## config.mk

```make
export PLATFORM = asap7
export DESIGN_NAME = serial_negator_flat
export DESIGN_NICKNAME = d
export VERILOG_FILES = /design/src/rtl/serial_negator_if.sv /design/src/rtl/serial_negator.sv /design/src/flat_wrapper.sv
export SDC_FILE = /design/constraint.sdc
export NUM_CORES = 1
export LEC_CHECK = 0
export BUFFER_PORTS_ARGS = -buffer_cell BUFx4_ASAP7_75t_R
export CELL_PAD_IN_SITES_DETAIL_PLACEMENT = 0
export CELL_PAD_IN_SITES_GLOBAL_PLACEMENT = 1
export CORE_MARGIN = 0.5
export CORE_UTILIZATION = 47
export CORNER = WC
export CTS_CLUSTER_DIAMETER = 15
export DETAILED_ROUTE_END_ITERATION = 8
export MAX_ROUTING_LAYER = M5
export PLACE_DENSITY = 0.89
export SLEW_MARGIN = 10
export SYNTH_ARGS = -nofsm -noshare
export SYNTH_HDL_FRONTEND = slang
export SYNTH_SLANG_ARGS = --single-unit
```

## constraint.sdc

```tcl
# times in ps, capacitances in fF
create_clock -name clk -period 794 [get_ports clk]
set_input_delay 79.4 -clock clk [delete_from_list [all_inputs] [get_ports clk]]
set_output_delay 79.4 -clock clk [all_outputs]
set_load 5 [all_outputs]
```

## src/rtl/serial_negator_if.sv

```systemverilog
//------------------------------------------------------------------------------
// serial_negator_if
// Operand/result handshake bundle for the serial negation engine.
// Revision: 1.0
//------------------------------------------------------------------------------
`default_nettype none

interface serial_negator_if #(
    parameter int WIDTH = 8
);
    logic             in_valid;
    logic             in_ready;
    logic [WIDTH-1:0] in_data;
    logic [1:0]       in_mode;
    logic             out_valid;
    logic             out_ready;
    logic [WIDTH-1:0] out_data;
    logic             out_ovf;
    logic             busy;

    // Producer/consumer side: offers operands and accepts results
    modport master (
        output in_valid, in_data, in_mode, out_ready,
        input  in_ready, out_valid, out_data, out_ovf, busy
    );

    // Engine side
    modport slave (
        input  in_valid, in_data, in_mode, out_ready,
        output in_ready, out_valid, out_data, out_ovf, busy
    );
endinterface

`default_nettype wire

```

## src/rtl/serial_negator.sv

```systemverilog
//------------------------------------------------------------------------------
// serial_negator
// Digit-serial two's complement pass / negate / absolute-value engine.
// One DIGIT-bit adder slice with a registered carry, LSB first.
// Revision: 1.0
//------------------------------------------------------------------------------
`default_nettype none

module serial_negator #(
    parameter int WIDTH = 8,
    parameter int DIGIT = 1
) (
    input  logic           clk,
    input  logic           rst_n,
    serial_negator_if.slave bus
);
    localparam int STEPS = WIDTH / DIGIT;
    localparam int CNT_W = (STEPS > 1) ? $clog2(STEPS) : 1;

    localparam logic [1:0] IDLE = 2'd0;
    localparam logic [1:0] BUSY = 2'd1;
    localparam logic [1:0] DONE = 2'd2;

    localparam logic [WIDTH-1:0] MOST_NEG = {1'b1, {(WIDTH-1){1'b0}}};
    localparam logic [CNT_W-1:0] LAST_STEP = CNT_W'(STEPS - 1);

    generate
        if (WIDTH < 2 || DIGIT < 1 || (WIDTH % DIGIT) != 0) begin : g_param_check
            $error("serial_negator: WIDTH must be >= 2 and a multiple of DIGIT");
        end
    endgenerate

    logic [1:0]       state;
    logic [WIDTH-1:0] shift_q;
    logic [WIDTH-1:0] result_q;
    logic             inv_q;
    logic             carry_q;
    logic             ovf_q;
    logic [CNT_W-1:0] cnt_q;

    logic                   accept;
    logic                   inv_in;
    logic [DIGIT:0]         sum;
    logic [WIDTH+DIGIT-1:0] result_cat;

    // inv selects ones' complement plus carry-in 1, i.e. negation
    assign inv_in = (bus.in_mode == 2'b01) ||
                    ((bus.in_mode == 2'b10) && bus.in_data[WIDTH-1]);
    assign accept = bus.in_valid && (state == IDLE);

    // Single digit slice: conditionally inverted digit plus running carry
    assign sum = {1'b0, shift_q[DIGIT-1:0] ^ {DIGIT{inv_q}}} +
                 {{DIGIT{1'b0}}, carry_q};

    // New digit enters the result from the top; concatenation avoids an
    // empty slice when WIDTH == DIGIT
    assign result_cat = {sum[DIGIT-1:0], result_q};

    // Control FSM and serial datapath
    always_ff @(posedge clk or negedge rst_n) begin
        if (!rst_n) begin
            state    <= IDLE;
            shift_q  <= '0;
            result_q <= '0;
            inv_q    <= 1'b0;
            carry_q  <= 1'b0;
            ovf_q    <= 1'b0;
            cnt_q    <= '0;
        end else begin
            case (state)
                IDLE: begin
                    if (accept) begin
                        shift_q <= bus.in_data;
                        inv_q   <= inv_in;
                        carry_q <= inv_in;
                        ovf_q   <= inv_in && (bus.in_data == MOST_NEG);
                        cnt_q   <= '0;
                        state   <= BUSY;
                    end
                end
                BUSY: begin
                    shift_q  <= shift_q >> DIGIT;
                    result_q <= result_cat[WIDTH+DIGIT-1:DIGIT];
                    carry_q  <= sum[DIGIT];
                    cnt_q    <= cnt_q + 1'b1;
                    if (cnt_q == LAST_STEP) begin
                        state <= DONE;
                    end
                end
                DONE: begin
                    if (bus.out_ready) begin
                        state <= IDLE;
                    end
                end
                default: state <= IDLE;
            endcase
        end
    end

    // Status and result outputs decoded from registered state only
    assign bus.in_ready  = rst_n && (state == IDLE);
    assign bus.busy      = (state == BUSY);
    assign bus.out_valid = (state == DONE);
    assign bus.out_data  = result_q;
    assign bus.out_ovf   = (state == DONE) && ovf_q;
endmodule

`default_nettype wire

```

## src/flat_wrapper.sv

```systemverilog
// flat-port wrapper written by rule: the top's interface ports become plain ports
module serial_negator_flat 
#(
    parameter int WIDTH = 8,
    parameter int DIGIT = 1
)
  (clk, rst_n, bus_in_valid, bus_in_data, bus_in_mode, bus_out_ready, bus_in_ready, bus_out_valid, bus_out_data, bus_out_ovf, bus_busy);
  serial_negator_if #(.WIDTH(WIDTH)) bus_i ();
  input  logic clk;
  input  logic rst_n;
  input wire logic [$bits(bus_i.in_valid)-1:0] bus_in_valid;
  input wire logic [$bits(bus_i.in_data)-1:0] bus_in_data;
  input wire logic [$bits(bus_i.in_mode)-1:0] bus_in_mode;
  input wire logic [$bits(bus_i.out_ready)-1:0] bus_out_ready;
  output wire logic [$bits(bus_i.in_ready)-1:0] bus_in_ready;
  output wire logic [$bits(bus_i.out_valid)-1:0] bus_out_valid;
  output wire logic [$bits(bus_i.out_data)-1:0] bus_out_data;
  output wire logic [$bits(bus_i.out_ovf)-1:0] bus_out_ovf;
  output wire logic [$bits(bus_i.busy)-1:0] bus_busy;
  assign bus_i.in_valid = bus_in_valid;
  assign bus_i.in_data = bus_in_data;
  assign bus_i.in_mode = bus_in_mode;
  assign bus_i.out_ready = bus_out_ready;
  assign bus_in_ready = bus_i.in_ready;
  assign bus_out_valid = bus_i.out_valid;
  assign bus_out_data = bus_i.out_data;
  assign bus_out_ovf = bus_i.out_ovf;
  assign bus_busy = bus_i.busy;
  serial_negator #(.WIDTH(WIDTH), .DIGIT(DIGIT)) u_core (.clk(clk), .rst_n(rst_n), .bus(bus_i));
endmodule
```

==> metrics.yaml, run 1 <==
synth.cell_area_um2: 18.7
cts_buffer_depth: 2
tightest_slew_ps: 186
cts.sinks: 24
max_slew_margin: 0.420
cts.clk_slew.worst_paths_ps: 62
placed_cell_area_um2: 23.1
clkPwrFrac: 0.098
port_buffers: 25
ioPinCount: 26
rows: 23
die_area_um2: 53.4
postRouteAntennaNets: 0
ys_seq_area_frac: 0.487
via_per_inst: 5.61
routedWlPerCell_um: 1.36
m4WireLength_um: 23
fin_crit_sh: 0.684
clock.fmax_ghz: 1.84
cpMaxStageDelayCell: "DFFASRHQNx1"
routed_wl_um: 309
synth_cells: 133
final_cell_mix: "25 x INVx1, 25 x BUFx4, 24 x DFFASRHQNx1, 24 x TIEHIx1, 17 x OA21x2"
wl_m2_um: 118
gp_routability_congestion: 0.532
p_comb_frac: 0.551
multiInputGateArea_um2: 7.67
setup_violations: 0
grt_pass1_vias: 1245
cts_buffers: 3
cts_tree: "built"
worstSetupEndpointType: "output pin"
die-height_um: 7.31
period_needed_ps: 543
fin_util: 0.604
first_pass_iters: 4
drive_above_1_share: 0.320
num_vias: 1274
drt-initial-drc-count: 52
hold_slack_ps: 7.02
tns_ps: 0
remaining_drc_errors: 0
synth-xor-area-share: 0.0257
ys_warn_count: 1
area_growth_pct: 25.7
insertion_delay_ps: 73
avgSynthCellArea_um2: 0.141
antennaDiodeCount: 0
overflow: 0
startpoint_type: "flop"
root_buffer: "BUFx2"
synth_compound_area_frac: 0.204
seq_area_um2: 9.10
rsz0062_at_grt: "false"
swShare: 0.385
dp_hpwl_um: 241
ys_types: 25
worstSetupPathType: "flop to output pin"
drv_cap: 0
synth_adder_area_share: 0
crit_fanout: 19
power_leakage_nw: 225
die_w_um: 7.31
initial_core_util: 0.481
clock_skew_ps: 8.17
outcome: "finished, final reports clean"
finish.net_count: 196
p_sw_uw: 57.1
async_reset_ff_frac: 1.00
cts_setup_buffers: 0
grt_first_pass_wirelength_um: 523
n_fill_cell: 229
crit_path_frequent_cell: "INVx4"
cp.required_ps: 715
power.density_nw_per_um2: 6310
grt_start_max_net_pins: 26
crit_chain: "BUFx2, INVx4, NAND2x2, INVx4, BUFx4"
ir_drop_mv: 1.56
synth_ff_type: "DFFASRHQNx1"
intPower_uw: 91.0
hold_buffers: 0
grt_usage: 0.105
synth_comb_area_leader: "compound AO/OA/AOI/OAI gates"
synth-simple-area-share: 0.181
max_stage_delay_ps: 134
hold_class: "input pin to asynchronous set/reset pin"
arrival_ps: 464
core-area_um2: 38.9
finalHoldViolations: 0
post_cts_resized: 0
maxSlewViolCount: 0
routed-wl-m3_um: 148
design_area_um2: 23.5
synth_seq_cells: 24
seqPwrFrac: 0.351
htree_levels: 1
==> final timing paths <==
path / to / startpoint / cells after the start / slack [ps]
hold / removal: u_core.shift_q[1] / rst_n / 1 / 7
setup reg to reg: u_core.shift_q[7] / u_core.state[0] / 5 / 362
setup / recovery: bus_busy / u_core.state[0] / 5 / 251
min in group clk: u_core.state[1] / bus_out_ready / 2 / 15
max in group asynchronous: u_core.bus.out_data[3] / rst_n / 1 / 752
hold reg to reg: u_core.shift_q[7] / u_core.shift_q[7] / 1 / 86
==> cells by family after synthesis <==
logic type / count (synthesis)
AO/OA/AOI/OAI: 36
flip-flops: 24
buffers and inverters: 33
XOR/XNOR: 3
AND/OR/NAND/NOR: 36
other: 1
==> cells in the mapped netlist, types with 2 or more instances <==
cell type	number	area, µm²
XNOR2x2	2	0.321
AND3x1	9	0.787
OR3x1	9	0.787
OAI22x1	2	0.292
OAI21x1	3	0.350
OR4x1	2	0.204
INVx4	2	0.175
AO21x1	12	1.05
NOR2x1	9	0.787
BUFx6f	2	0.292
DFFASRHQNx1	24	9.10
OA21x2	17	1.74
NAND2x1	3	0.262
INVx1	25	1.09
BUFx2	2	0.146
==> final cells by class <==
type	instances	area share
Tie cell	24	0.0447
Sequential cell	24	0.387
Clock buffer	4	0.0167
Tap cell	46	0.0571
Multi-Input combinational cell	75	0.326
Inverter	28	0.0565
Timing Repair Buffer	26	0.112
==> metrics by stage <==
step / std cells / setup WS, ps / power (mW)
after floorplan: 156 / 460 / 0.121
after global placement: 223 / 352 / 0.134
after detailed placement: 223 / 342 / 0.135
after CTS: 227 / 251 / 0.149
after global routing: 227 / 229 / 0.154
final: 227 / 251 / 0.148
==> sequential cells by signal (all words and copies together), names as in the netlist <==
register	cells
u_core.bus.out_data	8
u_core.inv_q	1
u_core.state	2
u_core.shift_q	8
u_core.cnt_q	3
u_core.carry_q	1
u_core.ovf_q	1
==> per-layer routing <==
metal / vias to the layer above / track usage / part of all wire
M1: 502 / - / -
M2: 675 / 0.191 / 0.38
M3: 75 / 0.154 / 0.48
M4: 22 / 0.0164 / 0.074
M5: 0 / 0.0366 / 0.058
M6: 0 / - / 0
M7: - / - / 0
==> critical path: cells and delay by family, from the launching register on <==
| kind | cells | cell delay (ps) |
|---|---|---|
| buffers and inverters | 4 | 218 |
| flip-flops | 1 | 134 |
| AND/OR/NAND/NOR | 1 | 35 |
==> power by group through the flow <==
stage / Clock [mW] / Sequential [mW] / Combinational, mW
floorplan: 0 / 0.0506 / 0.0702
global placement: 0 / 0.0527 / 0.0814
detailed placement: 0 / 0.0531 / 0.0817
CTS: 0.0145 / 0.0522 / 0.0820
global route: 0.0154 / 0.0529 / 0.0856
finish: 0.0145 / 0.0521 / 0.0817
Note: power is estimated with default switching activity, not from simulation.
==> inputs of run 2 (changes only) <==
Settings changed: ABC_AREA from default to 1, CORE_UTILIZATION 47 to 40, PLACE_DENSITY 0.89 to 0.81.
Clock period 794 ps to 465 ps, I/O delays scaled along.
==> metrics.yaml, run 2 <==
outcome: "finished, final reports clean"
ioPinCount: 26  # unchanged
grt_first_pass_wirelength_um: 556  # +6.3%
die_w_um: 8.03  # +9.9%
synth_top_area_share: 0.460  # -0.0269
finish.net_count: 210  # +7.1%
die-height_um: 8.03  # +9.9%
dp_hpwl_um: 239  # -0.91%
fin_util: 0.530  # -0.0740
area_growth_pct: 26.0
root_buffer: "BUFx2"
power.density_nw_per_um2: 11100  # +76%
routedWlPerCell_um: 1.29  # -4.9%
period_needed_ps: 398
core-area_um2: 47.0  # +21%
ys_types: 21  # -16%
seqPwrFrac: 0.331  # -0.020
wl_m2_um: 126  # +6.8%
clock.fmax_ghz: 2.51
cts_buffers: 3  # unchanged
synth_ff_type: "DFFASRHQNx1"
maxSlewViolCount: 0  # unchanged
ys_warn_count: 1  # unchanged
cts.clk_slew.worst_paths_ps: 63  # about the same
die_area_um2: 64.5  # +21%
ir_drop_mv: 2.17  # +39%
swShare: 0.447  # +0.0626
routed_wl_um: 317  # +2.6%
crit_fanout: 19  # unchanged
synth_cells: 143  # +7.5%
drv_cap: 0  # unchanged
fin_crit_sh: 0.857
startpoint_type: "flop"
top_layer_used: "M5"
finalHoldViolations: 0  # unchanged
grt_start_max_net_pins: 25  # -3.8%
hold_class: "input pin to flop"
dp_slack_ps: 76.4  # -265 ps
port_buffers: 25  # unchanged
synth_seq_cells: 24  # unchanged
drive_above_1_share: 0.256  # -0.0640
ys_seq_area_frac: 0.460  # -0.0269
power_leakage_nw: 231  # +2.5%
synth.cell_area_um2: 19.8  # +5.8%
postRouteAntennaNets: 0  # unchanged
avgSynthCellArea_um2: 0.138  # -1.6%
synth_area_leaders: "DFFASRHQNx1 46%, OAI21x1 11%, NAND2x1 6.6%, NOR2x1 6.6%, AO21x1 6.2%"
intPower_uw: 153  # +68%
htree_levels: 1  # unchanged
max_slew_margin: 0.470  # +0.0500
setup_violations: 0  # unchanged
rsz0062_at_grt: "false"
placedCellCount: 237  # +6.3%
num_vias: 1309  # +2.7%
post_cts_resized: 0  # unchanged
clock_skew_ps: 7.50  # -0.666 ps
via_per_inst: 5.34  # -4.8%
synth.cells.most_frequent: "25 x INVx1, 24 x DFFASRHQNx1, 19 x OAI21x1"
cp.required_ps: 510  # -205 ps
gp_routability_congestion: 0.561  # +5.4%
first_pass_iters: 2  # -2
m4WireLength_um: 21  # -8.7%
grt_pass1_vias: 1260  # +1.2%
worstSetupPathType: "flop to flop"
remaining_drc_errors: 0  # unchanged
p_comb_frac: 0.579  # +0.028
rows: 25  # +8.7%
clkPwrFrac: 0.090  # -0.008
overflow: 0  # unchanged
initial_core_util: 0.421  # -0.0597
synth.most_common_cell: "INVx1"
insertion_delay_ps: 73  # about the same
final_cell_mix: "25 x INVx1, 25 x BUFx4, 24 x DFFASRHQNx1, 24 x TIEHIx1, 19 x OAI21x1"
worstSetupEndpointType: "flop"
cts_buffer_depth: 2  # unchanged
cts.sinks: 24  # unchanged
cts_tree: "built"
grt_usage: 0.0867  # -0.0185
final_cells: 245  # +7.9%
routed-wl-m3_um: 157  # +6.1%
antennaDiodeCount: 0  # unchanged
async_reset_ff_frac: 1.00  # unchanged
hold_slack_ps: 11.3  # +4.29 ps
tightest_slew_ps: 170  # -16.0 ps
arrival_ps: 443  # -20 ps
drt-initial-drc-count: 16  # -69%
p_sw_uw: 124  # +120%
yosysTopAreaCell: "DFFASRHQNx1"
worst_slack_ps: 66.5  # -185 ps
tns_ps: 0  # unchanged
run 2: cell count changes after synthesis, moves of 3 or more:
cell     before  now
AND3x1        9    4
AOI21x1       0    3
NAND2x1       3   15
NAND2x2       1    5
NOR2x1        9   15
OA21x2       17    2
OAI21x1       3   19
OR3x1         9    0
run 2: what timing repair did:
| item | CTS | global route |
|---|---|---|
| hold buffers | 2 | 0 |
| endpoints found under the hold margin | 24 | 0 |
| endpoints found under the setup margin | 1 | 1 |
| setup buffers | 0 | 2 |
| pin swaps | 1 | 1 |
run 2: critical path, stage by stage, from the launching register on:
cell         delay [ps]
DFFASRHQNx1         154
NAND2x2              43
BUFx3                59
BUFx6f               58
AOI21x1              24
OAI21x1              23
run 2: logic make-up (layout without fill, tap and decap cells):
group	count (synthesis)	in the layout	share of synthesized area
and+or+nand+nor	42	42	0.200
other	1	24	0.00221
AOI/OAI and AO/OA	40	40	0.216
xor gates and xnor gates	2	2	0.0162
DFF	24	24	0.460
buffers and inverters	34	63	0.105
run 2: final timing paths:
check / start / end / slack [ps] / cells after the start
setup / recovery: u_core.state[1] / u_core.carry_q / 67 / 5
hold / removal: bus_in_data[7] / u_core.shift_q[7] / 11 / 2
setup reg to reg: u_core.state[1] / u_core.carry_q / 67 / 5
hold reg to reg: u_core.cnt_q[2] / u_core.cnt_q[2] / 83 / 1
max in group asynchronous: rst_n / u_core.inv_q / 370 / 3
min in group asynchronous: rst_n / u_core.bus.out_data[0] / 47 / 3
run 2: through the flow:
step / area (µm²) / power (mW)
floorplan: 20.8 / 0.230
global placement: 24.2 / 0.248
detailed placement: 24.2 / 0.251
CTS: 24.8 / 0.276
global route: 24.9 / 0.287
finish: 24.9 / 0.276
run 2: power by group through the flow:
stage,logic [mW],clock network [mW],registers (mW)
after floorplan,0.141,0,0.0895
after global placement,0.155,0,0.0926
after detailed placement,0.158,0,0.0933
after CTS,0.159,0.0254,0.0918
after global routing,0.168,0.0265,0.0931
final,0.160,0.0249,0.0916
run 2: layer usage:
metal,vias up,GRT usage
M2,720,0.156
M3,52,0.126
M1,519,-
M7,-,-
M4,18,0.0196
M6,0,-
M5,0,0.0271
run 2: final cells by class:
type                       count  area, µm²
timing repair buffer          31       3.09
clock buffer                   4      0.394
sequential                    24       9.10
multi-input combinational     84       8.56
inverter                      28       1.28
tie                           24       1.05
tap                           50       1.46
fill                         257       22.1
==> inputs of run 3 (changes only) <==
Settings changed: CTS_CLUSTER_SIZE from default to 14, PLACE_DENSITY 0.81 to 0.76.
==> metrics.yaml, run 3 (synthesized netlist as in run 2, its figures left out) <==
cts.sinks: 24  # unchanged
intPower_uw: 147  # -3.5%
insertion_delay_ps: 77  # +4 ps
rows: 25  # unchanged
period_needed_ps: 436  # +37.4 ps
remaining_drc_errors: 0  # unchanged
crit_fanout: 12  # -7
grt_usage: 0.0844  # -0.00236
wl_m2_um: 134  # +6.3%
tightest_slew_ps: 162  # -7.32 ps
startpoint_type: "flop"
power_leakage_nw: 229  # -0.92%
drt-initial-drc-count: 24  # +8
grt_first_pass_wirelength_um: 536  # -3.6%
area_growth_pct: 25.9
placed_cell_area_um2: 24.2  # about the same
htree_levels: 1  # unchanged
num_vias: 1320  # +0.84%
cts.clk_slew.worst_paths_ps: 68  # +6 ps
maxSlewViolCount: 0  # unchanged
final_cell_mix: "25 x INVx1, 25 x BUFx4, 24 x DFFASRHQNx1, 24 x TIEHIx1, 19 x OAI21x1"
fin_crit_sh: 0.937  # +0.0804
cts_tree: "built"
min_from: "bus_in_data[7]"
cp.required_ps: 419  # -91 ps
m4WireLength_um: 16  # -24%
die_area_um2: 64.5  # unchanged
arrival_ps: 389  # -54 ps
postRouteAntennaNets: 0  # unchanged
fin_util: 0.530  # -0.000621
n_fill_cell: 263  # +2.3%
die_w_um: 8.03  # unchanged
routed-wl-m3_um: 153  # -2.5%
grt_pass1_vias: 1279  # +1.5%
max_stage_delay_ps: 131  # -23 ps
root_buffer: "BUFx2"
power.density_nw_per_um2: 10900  # -1.4%
worstSetupPathType: "flop to output pin"
finish.net_count: 212  # +0.95%
setup_violations: 0  # unchanged
die-height_um: 8.03  # unchanged
gp_routability_congestion: 0.547  # -2.5%
cpMaxStageDelayCell: "DFFASRHQNx1"
drive_above_1_share: 0.264  # +0.00755
max_slew_margin: 0.493  # +0.0229
clock_skew_ps: 8.83  # +1.33 ps
core-area_um2: 47.0  # unchanged
tns_ps: 0  # unchanged
p_comb_frac: 0.589  # +0.010
routed_wl_um: 316  # -0.32%
regToRegStartpoint: "u_core.state[1]"
initial_core_util: 0.421  # unchanged
ff2ff_path_depth: 5  # unchanged
ir_drop_mv: 2.29  # +5.7%
drv_cap: 0  # unchanged
overflow: 0  # unchanged
r2r_slack_ps: 62  # -5 ps
clock.fmax_ghz: 2.29  # -8.6%
worst_slack_ps: 29.1  # -37.4 ps
via_per_inst: 5.34  # about the same
ioPinCount: 26  # unchanged
design_area_um2: 24.9  # -0.12%
hold_class: "input pin to flop"
port_buffers: 25  # unchanged
r2r-end: "u_core.cnt_q[1]"
p_sw_uw: 125  # +0.81%
swShare: 0.458  # +0.0107
antennaDiodeCount: 0  # unchanged
dp_slack_ps: 81.0  # +4.65 ps
crit_chain: "INVx3, NAND2x2, INVx1, BUFx4"
dp_hpwl_um: 239  # -0.17%
grt_start_max_net_pins: 25  # unchanged
holdPathEnd: "u_core.shift_q[7]"
seqPwrFrac: 0.332  # about the same
cts_buffers: 3  # unchanged
post_cts_resized: 0  # unchanged
rsz0062_at_grt: "false"
first_pass_iters: 2  # unchanged
routedWlPerCell_um: 1.28  # -1.1%
worstSetupEndpointType: "output pin"
finalHoldViolations: 0  # unchanged
clkPwrFrac: 0.079  # -0.011
cts_buffer_depth: 2  # unchanged
hold-path-cell-count: 2  # unchanged
outcome: "finished, final reports clean"
-- run 3: changes by cell type in the layout (fill, tap and decap cells not counted), sizes merged --
cell  before  now
INV       28   29
BUF       35   36
-- run 3: area by class of cell --
cell class	count	area, µm²	share of cell area
clock buffers	3	0.219	0.00878
clock inverters	1	0.0729	0.00293
inverters	28	1.28	0.0515
multi-input cells	84	8.56	0.344
flip-flops and latches	24	9.10	0.365
well taps	50	1.46	0.0585
tie cells	24	1.05	0.0422
repair buffers	33	3.16	0.127
-- run 3: how the worst max path moves through the flow --
stage	end	cells past startpoint	startpoint
after floorplan	u_core.shift_q[3]	6	u_core.state[0]
after global placement	u_core.carry_q	4	u_core.state[1]
after detailed placement	u_core.carry_q	4	u_core.state[1]
after CTS	bus_busy	3	u_core.state[1]
after global routing	bus_busy	4	u_core.state[0]
final	bus_busy	4	u_core.state[0]
-- run 3: stage by stage --
stage,cells,hold WS [ps],power (mW)
after floorplan,166,18.3,0.230
after global placement,238,70.9,0.249
after detailed placement,238,71.4,0.250
after CTS,244,6.04,0.271
after global routing,247,2.40,0.284
final,247,5.50,0.272
-- run 3: what timing repair did --
action / 4_1_cts / 5_1_grt
endpoints found under the hold margin: 24 / 0
hold buffers: 2 / 0
setup buffers: 0 / 3
setup endpoints to repair: 0 / 1
-- run 3: layer usage --
layer,vias up,share of wire,GRT usage
M7,-,0,-
M1,523,-,-
M2,735,0.42,0.153
M5,0,0.038,0.0258
M6,0,0,-
M4,14,0.051,0.0177
M3,48,0.48,0.123
-- run 3: power by group through the flow --
stage | Combinational, mW | Clock [mW] | Sequential (mW)
after floorplan | 0.141 | 0 | 0.0895
after global placement | 0.156 | 0 | 0.0929
after detailed placement | 0.157 | 0 | 0.0933
after CTS | 0.158 | 0.0217 | 0.0918
after global routing | 0.169 | 0.0231 | 0.0918
final | 0.160 | 0.0214 | 0.0904
-- run 3: worst max-delay path, delay by kind of cell (launching register included) --
kind                   cells  cell delay, ps
flip-flops                 1             131
buffers and inverters      3             125
AND/OR/NAND/NOR            1              54
